<file path="config.mk">
export PLATFORM = ihp-sg13g2
export DESIGN_NAME = seg7_scan_counter
export DESIGN_NICKNAME = d
export VERILOG_FILES = /design/src/rtl/seg7_pkg.sv /design/src/rtl/bcd_digit.sv /design/src/rtl/seg7_scan_counter.sv
export SDC_FILE = /design/constraint.sdc
export NUM_CORES = 1
export LEC_CHECK = 0
export ABC_AREA = 1
export BUFFER_PORTS_ARGS = -buffer_cell sg13g2_buf_4
export CORE_ASPECT_RATIO = 0.6
export CORE_MARGIN = 20
export CORE_UTILIZATION = 45
export DETAILED_ROUTE_END_ITERATION = 10
export HOLD_SLACK_MARGIN = 0.05
export SETUP_SLACK_MARGIN = 0.02
export SLEW_MARGIN = 20
export SYNTH_ARGS = -nofsm -noshare
export SYNTH_HDL_FRONTEND = slang
export SYNTH_SLANG_ARGS = --single-unit
</file>
<file path="constraint.sdc">
create_clock -name clk_i -period 1.5 [get_ports clk_i]
set_input_delay 0.3 -clock clk_i [delete_from_list [all_inputs] [get_ports clk_i]]
set_output_delay 0.3 -clock clk_i [all_outputs]
set_load 0.05 [all_outputs]
</file>
<file path="src/rtl/seg7_pkg.sv">
// Shared types and the seven-segment decoder for the scanned counter display.
// Contents:
//   digit_t      - one BCD digit
//   SEG_0..SEG_9 - active-low segment patterns, bit order g..a
//   SEG_BLANK    - all segments off
//   seg7_decode  - BCD digit to segment pattern; codes 10..15 decode to blank
package seg7_pkg;

    typedef logic [3:0] digit_t;

    localparam logic [6:0] SEG_0     = 7'b1000000;
    localparam logic [6:0] SEG_1     = 7'b1111001;
    localparam logic [6:0] SEG_2     = 7'b0100100;
    localparam logic [6:0] SEG_3     = 7'b0110000;
    localparam logic [6:0] SEG_4     = 7'b0011001;
    localparam logic [6:0] SEG_5     = 7'b0010010;
    localparam logic [6:0] SEG_6     = 7'b0000010;
    localparam logic [6:0] SEG_7     = 7'b1111000;
    localparam logic [6:0] SEG_8     = 7'b0000000;
    localparam logic [6:0] SEG_9     = 7'b0010000;
    localparam logic [6:0] SEG_BLANK = 7'h7F;

    function automatic logic [6:0] seg7_decode(input digit_t d);
        logic [6:0] seg;
        case (d)
            4'd0:    seg = SEG_0;
            4'd1:    seg = SEG_1;
            4'd2:    seg = SEG_2;
            4'd3:    seg = SEG_3;
            4'd4:    seg = SEG_4;
            4'd5:    seg = SEG_5;
            4'd6:    seg = SEG_6;
            4'd7:    seg = SEG_7;
            4'd8:    seg = SEG_8;
            4'd9:    seg = SEG_9;
            default: seg = SEG_BLANK;
        endcase
        return seg;
    endfunction

endpackage

</file>
<file path="src/rtl/bcd_digit.sv">
// One decimal (or base-6) counter digit with carry/borrow chaining.
// Ports:
//   clk_i    - clock
//   rst_ni   - synchronous reset, active-low
//   step_i   - count step for the whole chain this cycle
//   up_dn_i  - 1 = up, 0 = down
//   cin_i    - carry/borrow in from the next lower digit (tie 1 for digit 0)
//   clr_i    - synchronous clear, beats step
//   digit_o  - current digit value
//   cout_o   - carry/borrow out; digit is at its terminal value and is stepping
module bcd_digit
    import seg7_pkg::*;
#(
    parameter int unsigned MODULUS = 10
) (
    input  logic   clk_i,
    input  logic   rst_ni,
    input  logic   step_i,
    input  logic   up_dn_i,
    input  logic   cin_i,
    input  logic   clr_i,
    output digit_t digit_o,
    output logic   cout_o
);

    localparam digit_t MaxVal = digit_t'(MODULUS - 1);

    digit_t digit_q, digit_d;
    logic   advance;
    logic   at_term;

    assign advance = step_i & cin_i;
    assign at_term = up_dn_i ? (digit_q == MaxVal) : (digit_q == '0);
    assign cout_o  = advance & at_term;
    assign digit_o = digit_q;

    always_comb begin
        digit_d = digit_q;
        if (clr_i) begin
            digit_d = '0;
        end else if (advance) begin
            if (up_dn_i) begin
                digit_d = at_term ? '0 : digit_q + digit_t'(1);
            end else begin
                digit_d = at_term ? MaxVal : digit_q - digit_t'(1);
            end
        end
    end

    always_ff @(posedge clk_i) begin
        if (!rst_ni) begin
            digit_q <= '0;
        end else begin
            digit_q <= digit_d;
        end
    end

endmodule

</file>
<file path="src/rtl/seg7_scan_counter.sv">
// Multi-digit up/down counter driving a multiplexed common-anode 7-segment display.
// Ports:
//   clk_i       - system clock
//   rst_ni      - synchronous reset, active-low
//   en_i        - 1 = count on ticks, 0 = freeze count and tick divider
//   up_dn_i     - count direction, 1 = up
//   clr_i       - synchronous clear of digits and tick divider
//   cathode_o   - segments g..a, active-low
//   dp_o        - decimal point, active-low
//   anode_o     - digit select, one-hot-low
//   count_bcd_o - current digits, digit 0 in bits [3:0]
//   wrap_o      - one-cycle pulse after a full-range rollover
module seg7_scan_counter
    import seg7_pkg::*;
#(
    parameter int unsigned          NUM_DIGITS = 4,
    parameter int unsigned          TICK_DIV   = 50000000,
    parameter int unsigned          SCAN_DIV   = 125000,
    parameter logic [NUM_DIGITS-1:0] MOD6_MASK = 4'b1010,
    parameter logic [NUM_DIGITS-1:0] DP_MASK   = 4'b0100,
    parameter bit                   BLANK_LZ   = 1'b1
) (
    input  logic                      clk_i,
    input  logic                      rst_ni,
    input  logic                      en_i,
    input  logic                      up_dn_i,
    input  logic                      clr_i,
    output logic [6:0]                cathode_o,
    output logic                      dp_o,
    output logic [NUM_DIGITS-1:0]     anode_o,
    output logic [4*NUM_DIGITS-1:0]   count_bcd_o,
    output logic                      wrap_o
);

    localparam int unsigned TickW = $clog2(TICK_DIV);
    localparam int unsigned ScanW = $clog2(SCAN_DIV);
    localparam int unsigned IdxW  = $clog2(NUM_DIGITS);

    localparam logic [TickW-1:0] TickMax = TickW'(TICK_DIV - 1);
    localparam logic [ScanW-1:0] ScanMax = ScanW'(SCAN_DIV - 1);
    localparam logic [IdxW-1:0]  IdxMax  = IdxW'(NUM_DIGITS - 1);

    // Tick divider
    logic [TickW-1:0] tick_cnt_q, tick_cnt_d;
    logic             tick;

    assign tick = en_i && (tick_cnt_q == TickMax);

    always_comb begin
        tick_cnt_d = tick_cnt_q;
        if (clr_i) begin
            tick_cnt_d = '0;
        end else if (en_i) begin
            tick_cnt_d = tick ? '0 : tick_cnt_q + TickW'(1);
        end
    end

    // Digit chain; carry[i] enables digit i, carry[NUM_DIGITS] means full rollover
    digit_t              digits [NUM_DIGITS];
    logic [NUM_DIGITS:0] carry;

    assign carry[0] = 1'b1;

    for (genvar i = 0; i < NUM_DIGITS; i++) begin : g_digit
        bcd_digit #(
            .MODULUS (MOD6_MASK[i] ? 6 : 10)
        ) u_digit (
            .clk_i   (clk_i),
            .rst_ni  (rst_ni),
            .step_i  (tick),
            .up_dn_i (up_dn_i),
            .cin_i   (carry[i]),
            .clr_i   (clr_i),
            .digit_o (digits[i]),
            .cout_o  (carry[i+1])
        );
        assign count_bcd_o[4*i +: 4] = digits[i];
    end

    logic wrap_q, wrap_d;

    assign wrap_d = carry[NUM_DIGITS] & ~clr_i;

    // Scan divider and digit index, free-running
    logic [ScanW-1:0] scan_cnt_q, scan_cnt_d;
    logic [IdxW-1:0]  scan_idx_q, scan_idx_d;

    always_comb begin
        scan_cnt_d = scan_cnt_q + ScanW'(1);
        scan_idx_d = scan_idx_q;
        if (scan_cnt_q == ScanMax) begin
            scan_cnt_d = '0;
            scan_idx_d = (scan_idx_q == IdxMax) ? '0 : scan_idx_q + IdxW'(1);
        end
    end

    // Segment selection; leading-zero blanking scans from the top digit down
    logic [6:0]            cathode_q, cathode_d;
    logic                  dp_q, dp_d;
    logic [NUM_DIGITS-1:0] anode_q, anode_d;
    logic                  zero_above;
    logic [NUM_DIGITS-1:0] blank;
    digit_t                sel_digit;
    logic                  sel_blank;

    always_comb begin
        zero_above = 1'b1;
        blank      = '0;
        for (int i = NUM_DIGITS - 1; i >= 0; i--) begin
            zero_above = zero_above & (digits[i] == '0);
            blank[i]   = BLANK_LZ && (i != 0) && zero_above;
        end

        sel_digit = '0;
        sel_blank = 1'b0;
        dp_d      = 1'b1;
        anode_d   = '1;
        for (int i = 0; i < NUM_DIGITS; i++) begin
            if (scan_idx_q == IdxW'(i)) begin
                sel_digit  = digits[i];
                sel_blank  = blank[i];
                dp_d       = ~DP_MASK[i];
                anode_d[i] = 1'b0;
            end
        end
        cathode_d = sel_blank ? SEG_BLANK : seg7_decode(sel_digit);
    end

    always_ff @(posedge clk_i) begin
        if (!rst_ni) begin
            tick_cnt_q <= '0;
            scan_cnt_q <= '0;
            scan_idx_q <= '0;
            wrap_q     <= 1'b0;
            cathode_q  <= SEG_BLANK;
            dp_q       <= 1'b1;
            anode_q    <= '1;
        end else begin
            tick_cnt_q <= tick_cnt_d;
            scan_cnt_q <= scan_cnt_d;
            scan_idx_q <= scan_idx_d;
            wrap_q     <= wrap_d;
            cathode_q  <= cathode_d;
            dp_q       <= dp_d;
            anode_q    <= anode_d;
        end
    end

    assign cathode_o = cathode_q;
    assign dp_o      = dp_q;
    assign anode_o   = anode_q;
    assign wrap_o    = wrap_q;

endmodule

</file>
# Word level (Yosys, flattened, before mapping)
# Memories as Yosys holds them, arrays and structs flattened. A register that Yosys moved wholly into a read port is not among the register bits.
# Cells that the tools add are included.
[classes]
mul = 0
eq_ne = 9
n_reduce_logical = 10
bitwise = 12
magnitude_cmp = 0
muxes = 29
div_mod_pow = 0
n_addsub = 11
shift = 0
[op_table]
columns = ["op", "n"]
rows = [
  ["two-way mux 4 bit", 16],
  ["adder 26 x 1 -> 26 bit (second input constant)", 1],
  ["equality test 26 bit (second input constant)", 1],
  ["two-way mux 26 bit", 1],
  ["adder 17 x 1 -> 17 bit (second input constant)", 1],
  ["equality test 17 bit (second input constant)", 1],
  ["adder 4 x 1 -> 4 bit (second input constant)", 4],
  ["logical NOT 4 bit", 4],
  ["subtractor 4 x 1 -> 4 bit (second input constant)", 4],
  ["two-way mux 1 bit", 11],
  ["bitwise AND 1 bit", 10],
  ["equality test 4 x 3 -> 1 bit (second input constant)", 2],
  ["equality test 4 bit (second input constant)", 2],
  ["OR reduction 2 bit", 4],
  ["equality test 2 bit (second input constant)", 2],
  ["adder 2 x 1 -> 2 bit (second input constant)", 1],
  ["equality test 2 x 1 -> 1 bit (second input constant)", 1],
  ["logical NOT 2 bit", 1],
  ["two-way mux 2 bit", 1],
  ["NOT 1 bit", 2],
  ["logical AND 1 bit", 1],
]
[word_totals]
rom_bits = 112
ram_bits = 0
out_inout_bits = 29
mem_count = 1
inputBits = 5
wordCells = 82
latch_bits = 0
regBits = 67
[mem_list]
columns = ["memory", "words", "word_bits", "rd", "rd_clocked_by_memory_dff", "wr", "line_no", "source"]
rows = [
  ["(no name shown)", 16, 7, 1, 1, 0, "seg7_pkg.sv:25", "case (d)"],
]

# Logic depth before layout (Yosys ltp)
# Gate-level depths: netlist of the first run.
[logic_depth]
ltp_word = 10
mapped_depth = 14
depth_no_buf = 14

# Hierarchy
# A second synthesis of the first run with hierarchy kept.
[hier_totals]
cells_unflattened = 524
area_unflattened_um2 = 7386.3
[modules_own_cells]
columns = ["module", "seq_area_each_um2", "area_each_um2", "instances", "cells_per_inst"]
rows = [
  ["seg7_scan_counter", 2841.4, 5140.0, 1, 336],
  ["bcd_digit (g_digit[0].u_digit ...)", 196.0, 569.7, 2, 50],
  ["bcd_digit (g_digit[1].u_digit ...)", 196.0, 553.4, 2, 44],
]

# Least setup slack after synthesis of the first run
# Ideal clock, no wire load.
[synth_path]
kind = "register -> register"
startpoint = "register g_digit[0].u_digit.digit_q[0]"
endpoint = "register g_digit[3].u_digit.digit_q[3]"
stages_incl_launch_ff = 15
slack_ps = 66
path_buffers = 0
synth_period_minus_slack_ps = 1434
arrival_time_ps = 1311
setup_ps = 123
required_time_ps = 1377
cell_sequence = "dfrbpq_1 > nor2_2 > inv_1 > nor2_2 > inv_2 > nor2_1 > inv_1 > a22oi_1 > inv_1 > nor2_2 > nand2_2 > nor2_2 > inv_4 > o21ai_1 > a21oi_1"
[synth_between]
elab_chain_cells = 8
word_cells_on_any_way = 9
classes_between = "1 x eq/ne; 1 x mux; 6 x bitwise; 1 x reduce/logical"
[synth_lines]
columns = ["item", "line_no", "source"]
rows = [
  ["from (decl)", "bcd_digit.sv:28", "digit_t digit_q, digit_d;"],
  ["from (signal assigned)", "bcd_digit.sv:54", "digit_q <= digit_d;"],
  ["equality test 4 bit / logical NOT 4 bit (equally long branches)", "bcd_digit.sv:33", "assign at_term = up_dn_i ? (digit_q == MaxVal) : (digit_q == '0);"],
  ["two-way mux 1 bit *", "bcd_digit.sv:33", ""],
  ["bitwise AND 1 bit *", "bcd_digit.sv:34", "assign cout_o = advance & at_term;"],
  ["bitwise AND 1 bit *", "bcd_digit.sv:32", "assign advance = step_i & cin_i;"],
  ["bitwise AND 1 bit *", "bcd_digit.sv:34", ""],
  ["bitwise AND 1 bit *", "bcd_digit.sv:32", ""],
  ["bitwise AND 1 bit *", "bcd_digit.sv:34", ""],
  ["bitwise AND 1 bit *", "bcd_digit.sv:32", ""],
  ["to (signal assigned)", "bcd_digit.sv:54", ""],
  ["to (decl)", "bcd_digit.sv:28", ""],
]
# Every way passes the cells marked *; elsewhere a longest branch is shown, timed or not.
# A chain may end at the register's enable or synchronous reset.

# Worst setup path after layout of the first run
[layout_path]
startpoint = "register scan_cnt_q[0]"
endpoint = "register scan_cnt_q[13]"
[layout_between]
elab_chain_cells = 2
word_cells_on_any_way = 3
classes_between = "1 x add/sub; 1 x eq/ne; 1 x reduce/logical"
[layout_lines]
columns = ["item", "line_no", "source"]
rows = [
  ["from (decl)", "seg7_scan_counter.sv:85", "logic [ScanW-1:0] scan_cnt_q, scan_cnt_d;"],
  ["from (signal assigned)", "seg7_scan_counter.sv:140", "scan_cnt_q <= scan_cnt_d;"],
  ["parallel branches: the longest is 2 deep, another holds adder 17 x 1 -> 17 bit", "n/a", ""],
]
# Parallel ways; which one is timed is not known.

==> flow_summary.toml, run 1 <==
[status]
status = "complete, but fails checks"
violations = "max-fanout violations"

[pwr]
ir_worst_vdd_v = 0.0114
leakagePower_nw = 437
power_density_mw_per_mm2 = 540

[yosys]
ys_types = 30
synth_area_mm2 = 0.00734
synthFlopType = "dfrbpq_1"
ys_ff_latch = 74
syn_inst = 516
syn_area_per_cell_um2 = 14.2
ys_seq_area_share_pct = 49.4
yosys_warnings = 1

[sta]
slew_violations = 0
rsz0062_at_grt = "yes"
finalHoldViolCount = 0
drv_fanout = 1
finalSetupTns_ns = 0
max_slew_margin_pct = 89.5
finClkSkew_ns = 0.0162
period_minus_slack_ns = 1.43
setup_viol = 0
fin_crit_sh_pct = 95.1
fmax_ghz = 0.701
worst_slew_pin_slew_ns = 0.264

[route]
ant_nets = 0
first_iter_violations = 255
drtPass1Iterations = 4
wl_per_cell_um = 20.4
routed_wl_um = 13800
drcViolationCount = 0
vias_per_cell = 5.47
vias = 3701

[global_routing]
gr-usage-all-layers_pct = 6.69
grt_max_degree = 17
grt_pass1_vias = 3745
antenna_found_initial = 0
grt_pass1_wl_um = 22000
grt_overflow = 0

[floorplanning]
die_area_mm2 = 0.0285
start_util_pct = 47.2
tap_cells = 0
fp-row-count = 25
coreArea_mm2 = 0.0156
dieWidth_um = 205
die_y_um = 139
io_pins = 34

[setup_path]
crit_path_start_kind = "flop"
arrival_ns = 1.60
path_max_fanout = 3
crit_required_ns = 1.68
cpPeakStageDelay_ns = 0.19
endpoint_kind = "flop"
critPathKind = "reg2reg"
slowest_stage = "dfrbpq_2"
cp_cell_sequence = "nand2_2, nor3_2, nand4_1, nor3_2, nand4_1, buf_2, nor2_2, buf_2, xnor2_1, nor2_1"
path_buf_inv = 2
cp_top_family = "simple AND/OR/NAND/NOR gates"

[placement]
numPortBuffers = 33
gp_congestion = 0.478
hpwl_um = 10900
placed_area_mm2 = 0.00851

[run]
maxCapViolations = 0

[cts]
cts_sinks = 74
cts_buffers = 17
clock_path_buffers = 2
cts_tree = "built"
clkLatencyLatePin_ns = 0.30
cts-root-buf = "buf_8"
htreeDepth = 4
cts.clk_slew.worst_paths_ns = 0.03

[finish]
syn2layout_area_growth_pct = 28.0
layout-drive-gt1-share_pct = 13.2
n_fill_cell = 830
fin_nets = 677
regArea_mm2 = 0.00363
num_antenna_cells = 0
fin_area_mm2 = 0.00940
multi_input_area_mm2 = 0.00319

[worst_hold_path]
worstHoldPathType = "reg2reg"
[layout make-up]
cell class / instances / share of cell area [%]
repair buffers: 77 / 8.55
flip-flops and latches: 74 / 38.6
clock inverters: 6 / 0.347
clock buffers: 17 / 7.97
multi-input cells: 347 / 33.9
inverters: 81 / 4.88
tie cells: 74 / 5.71
[what timing repair did]
| action | CTS | global route |
|---|---|---|
| hold buffers | 0 | 0 |
| setup endpoints to repair | 0 | 9 |
| setup buffers | 0 | 10 |
| gates resized for setup | 0 | 12 |
[synthesized netlist by cell type (4+ instances only)]
library cell | number | area [um2]
nor3_2 | 4 | 65.3
and3_1 | 4 | 50.8
o21ai_1 | 24 | 218
nand2_2 | 6 | 65.3
nand3b_1 | 6 | 76.2
buf_1 | 12 | 87.1
a21oi_1 | 34 | 308
and2_1 | 4 | 36.3
nand2b_1 | 5 | 45.4
nor4_1 | 6 | 65.3
xnor2_1 | 11 | 160
nor3_1 | 41 | 372
nand4_1 | 14 | 152
inv_1 | 76 | 414
nor2_2 | 7 | 76.2
a22oi_1 | 9 | 97.6
nor2_1 | 64 | 464
dfrbpq_1 | 74 | 3630
nand2_1 | 75 | 544
nor2b_1 | 7 | 63.5
nand3_1 | 16 | 145
[through the flow]
stage          worst slack (ns)  std cells  utilization, %  total power [mW]  hold WS (ns)
2_1_floorplan            0.0655        589               -              2.78         0.259
3_3_place_gp              0.111        643            54.7              2.81         0.275
3_5_place_dp             0.0808        643            54.7              2.82         0.274
4_1_cts                  0.0683        666            59.7              5.12         0.282
5_1_grt                -0.00406        676            60.4              5.22         0.274
6_report                 0.0738        676            60.4              5.08         0.262
[state kept, by name, indices dropped and copies added, names as in the netlist]
name	flops
tick_cnt_q	26
scan_cnt_q	17
g_digit.u_digit.digit_o	16
cathode_o	7
anode_o	4
scan_idx_q	2
dp_o	1
wrap_o	1
[layout by cell type (no fill, tap or decap), types with 10 or more instances in the layout]
| cell | Yosys | routed |
|---|---|---|
| buf_4 | 0 | 33 |
| buf_1 | 12 | 41 |
| buf_16 | 0 | 16 |
| nor2_1 | 64 | 64 |
| nor3_1 | 41 | 39 |
| a21oi_1 | 34 | 34 |
| inv_1 | 76 | 81 |
| nand3_1 | 16 | 16 |
| tiehi | 1 | 74 |
| nand2_1 | 75 | 71 |
| dfrbpq_1 | 74 | 71 |
| xnor2_1 | 11 | 11 |
| nand4_1 | 14 | 14 |
| o21ai_1 | 24 | 24 |
| nand2_2 | 6 | 10 |
[path summary, 6_finish.rpt]
check	start	endpoint	slack (ns)	cells after the start
min reg2reg	scan_cnt_q[0]$_SDFF_PP0_	scan_cnt_q[0]$_SDFF_PP0_	0.26	1
max	scan_cnt_q[0]$_SDFF_PP0_	scan_cnt_q[13]$_SDFF_PP0_	0.07	10
max reg2reg	scan_cnt_q[0]$_SDFF_PP0_	scan_cnt_q[13]$_SDFF_PP0_	0.07	10
min	scan_cnt_q[0]$_SDFF_PP0_	scan_cnt_q[0]$_SDFF_PP0_	0.26	1
[report_power, final]
part / internal [mW] / switching, mW
sequential: 2.66 / 0.00465
clock: 1.61 / 0.678
combinational: 0.0366 / 0.0915
total: 4.31 / 0.774
[layer usage]
metal / global-route usage [%] / routed length [um] / up-vias
Metal1: - / - / 1990
Metal2: 14.5 / 6480 / 1630
Metal3: 12.4 / 6990 / 77
Metal4: 0 / 326 / 4
Metal5: 0 / 32 / -
[logic make-up (layout without fill, tap and decap cells)]
kind of cell              count (synthesis)  count (layout)  share of synthesized area, %
xor gates and xnor gates                 14              14                          2.77
buffers and inverters                    94             181                          7.53
other                                     1              74                        0.0988
and+or+nand+nor                         262             262                          31.0
DFF                                      74              74                          49.4
AOI/OAI and AO/OA                        71              71                          9.21
No activity file was read; power rests on OpenSTA's default activity.
==> run 2, diff against run 1 <==
--- a/config.mk
+++ b/config.mk
@@ -12,7 +12,7 @@
 export CORE_UTILIZATION = 45
 export DETAILED_ROUTE_END_ITERATION = 10
 export HOLD_SLACK_MARGIN = 0.05
-export SETUP_SLACK_MARGIN = 0.02
+export SETUP_SLACK_MARGIN = 0.15
 export SLEW_MARGIN = 20
 export SYNTH_ARGS = -nofsm -noshare
 export SYNTH_HDL_FRONTEND = slang
==> constraint.sdc (replaced) <==
create_clock -name clk_i -period 1.5 [get_ports clk_i]
set_input_delay 0.075 -clock clk_i [delete_from_list [all_inputs] [get_ports clk_i]]
set_output_delay 0.075 -clock clk_i [all_outputs]
set_load 0.05 [all_outputs]
==> flow_summary.toml, run 2 (same netlist as run 1, synthesis figures left out) <==
[route]
drcViolationCount = 0
drtPass1Iterations = 6
routed_wl_um = 14600
ant_nets = 0
first_iter_violations = 232
vias = 3748
vias_per_cell = 5.34
wl_per_cell_um = 20.7

[global_routing]
grt_pass1_wl_um = 22100
metal2_usage_pct = 14.4
grt_max_degree = 17
gr-usage-all-layers_pct = 6.77
top_usage_layer = "Metal2"
use_metal4_pct = 0
gr-usage-metal3_pct = 12.8
grt_overflow = 0
antenna_found_initial = 0
grt_pass1_vias = 3781

[pwr]
power_density_mw_per_mm2 = 530
leakagePower_nw = 412
power_mw = 5.18
ir_worst_vdd_v = 0.00967

[setup_path]
cp_top_family = "simple AND/OR/NAND/NOR gates"
path_max_fanout = 5
crit_path_start_kind = "flop"
slowest_stage = "dfrbpq_2"
crit_required_ns = 1.67
arrival_ns = 1.53
cpPeakStageDelay_ns = 0.21
endpoint_kind = "flop"
cp_cell_sequence = "inv_2, nor3_2, nand2_2, nor3_2, nand2_2, nor4_2, nand3b_1, nor3_1, nor3_2"
critPathKind = "reg2reg"
crit_top_cell = "nor3_2"
path_buf_inv = 1

[finish]
n_fill_cell = 840
largest-register = "tick_cnt_q"
layout-drive-gt1-share_pct = 19.2
num_antenna_cells = 0
fin_nets = 694
largest_register_ffs = 26
layout_commonest_cell = "inv_1"
syn2layout_area_growth_pct = 33.0
postLayoutCoreUtil_pct = 62.8
mostFrequentLayoutCells = "inv_1, tiehi, nand2_1, buf_1, nor2_1"

[placement]
numPortBuffers = 33
hpwl_um = 10700
gp_congestion = 0.469
dp_slack_ns = 0.0464

[cts]
cts.clk_slew.worst_paths_ns = 0.03
cts_buffers = 17
cts_sinks = 74
clkLatencyLatePin_ns = 0.30
cts_tree = "built"
cts-root-buf = "buf_8"
htreeDepth = 4
clock_path_buffers = 2

[floorplanning]
die_y_um = 139
dieWidth_um = 205
fp-row-count = 25
tap_cells = 0
io_pins = 34
start_util_pct = 47.2
die_area_mm2 = 0.0285
coreArea_mm2 = 0.0156

[sta]
period_minus_slack_ns = 1.36
setup_viol = 0
slew_violations = 0
fin_crit_sh_pct = 90.7
setup_slack_ns = 0.139
rsz0062_at_grt = "yes"
fmax_ghz = 0.735
worst_slew_pin_slew_ns = 0.315
finClkSkew_ns = 0.00968
max_slew_margin_pct = 87.4
finalHoldViolCount = 0
drv_fanout = 1
finalSetupTns_ns = 0

[status]
violations = "max-fanout violations"
status = "complete, but fails checks"

[run]
maxCapViolations = 0

[worst_hold_path]
worstHoldPathType = "in2reg"
-- run 2: changes by cell type in the layout (fill, tap and decap cells not counted), sizes merged --
cell,previous run,this run
buf,94,119
dlygate4sd3,0,1
-- run 2: final timing paths --
check / startpoint / endpoint / slack [ns] / depth (start not counted)
worst max-delay path: tick_cnt_q[9]$_SDFFE_PP0P_ / tick_cnt_q[23]$_SDFFE_PP0P_ / 0.14 / 9
worst min-delay path: rst_ni / cathode_o[0]$_SDFF_PP1_ / 0.07 / 4
worst max register to register: tick_cnt_q[9]$_SDFFE_PP0P_ / tick_cnt_q[23]$_SDFFE_PP0P_ / 0.14 / 9
worst min register to register: tick_cnt_q[14]$_SDFFE_PP0P_ / tick_cnt_q[14]$_SDFFE_PP0P_ / 0.32 / 2
-- run 2: worst reg2reg max path, stage by stage, from the launching register on --
cell	delay, ns
dfrbpq_2	0.21
inv_2	0.05
nor3_2	0.10
nand2_2	0.08
nor3_2	0.11
nand2_2	0.09
nor4_2	0.17
nand3b_1	0.20
nor3_1	0.16
nor3_2	0.07
-- run 2: layout make-up --
type | count | area, um2 | share of cell area (%)
Multi-Input combinational cell | 347 | 3300 | 33.8
Clock buffer | 26 | 815 | 8.34
Sequential cell | 74 | 3660 | 37.5
Timing Repair Buffer | 94 | 953 | 9.75
Clock inverter | 6 | 32.7 | 0.334
Inverter | 81 | 472 | 4.83
Tie cell | 74 | 537 | 5.50
-- run 2: report_power, final --
| part | switching, mW | internal (mW) |
|---|---|---|
| clock | 0.697 | 1.67 |
| sequential | 0.00489 | 2.67 |
| combinational | 0.0957 | 0.0392 |
-- run 2: layer usage --
layer	share of wire [%]	wire, um	up-vias
Metal3	50	7240	63
Metal5	0.027	4	-
Metal4	1.7	244	2
Metal2	49	7070	1649
Metal1	-	-	2034
-- run 2: timing repair --
item	4_1_cts	5_1_grt
endpoints found under the hold margin	0	1
setup buffers	15	20
gates resized for setup	11	43
hold buffers	0	1
endpoints found under the setup margin	11	37
pin swaps	7	18
gates cloned	0	0
-- run 2: stage by stage --
step                      cells  hold slack (ns)  cell area (um2)
after floorplan             589            0.259             7880
after global placement      634            0.269             8450
after detailed placement    634            0.286             8450
after CTS                   681           0.0537             9450
after global routing        702           0.0542             9770
final                       702           0.0683             9770
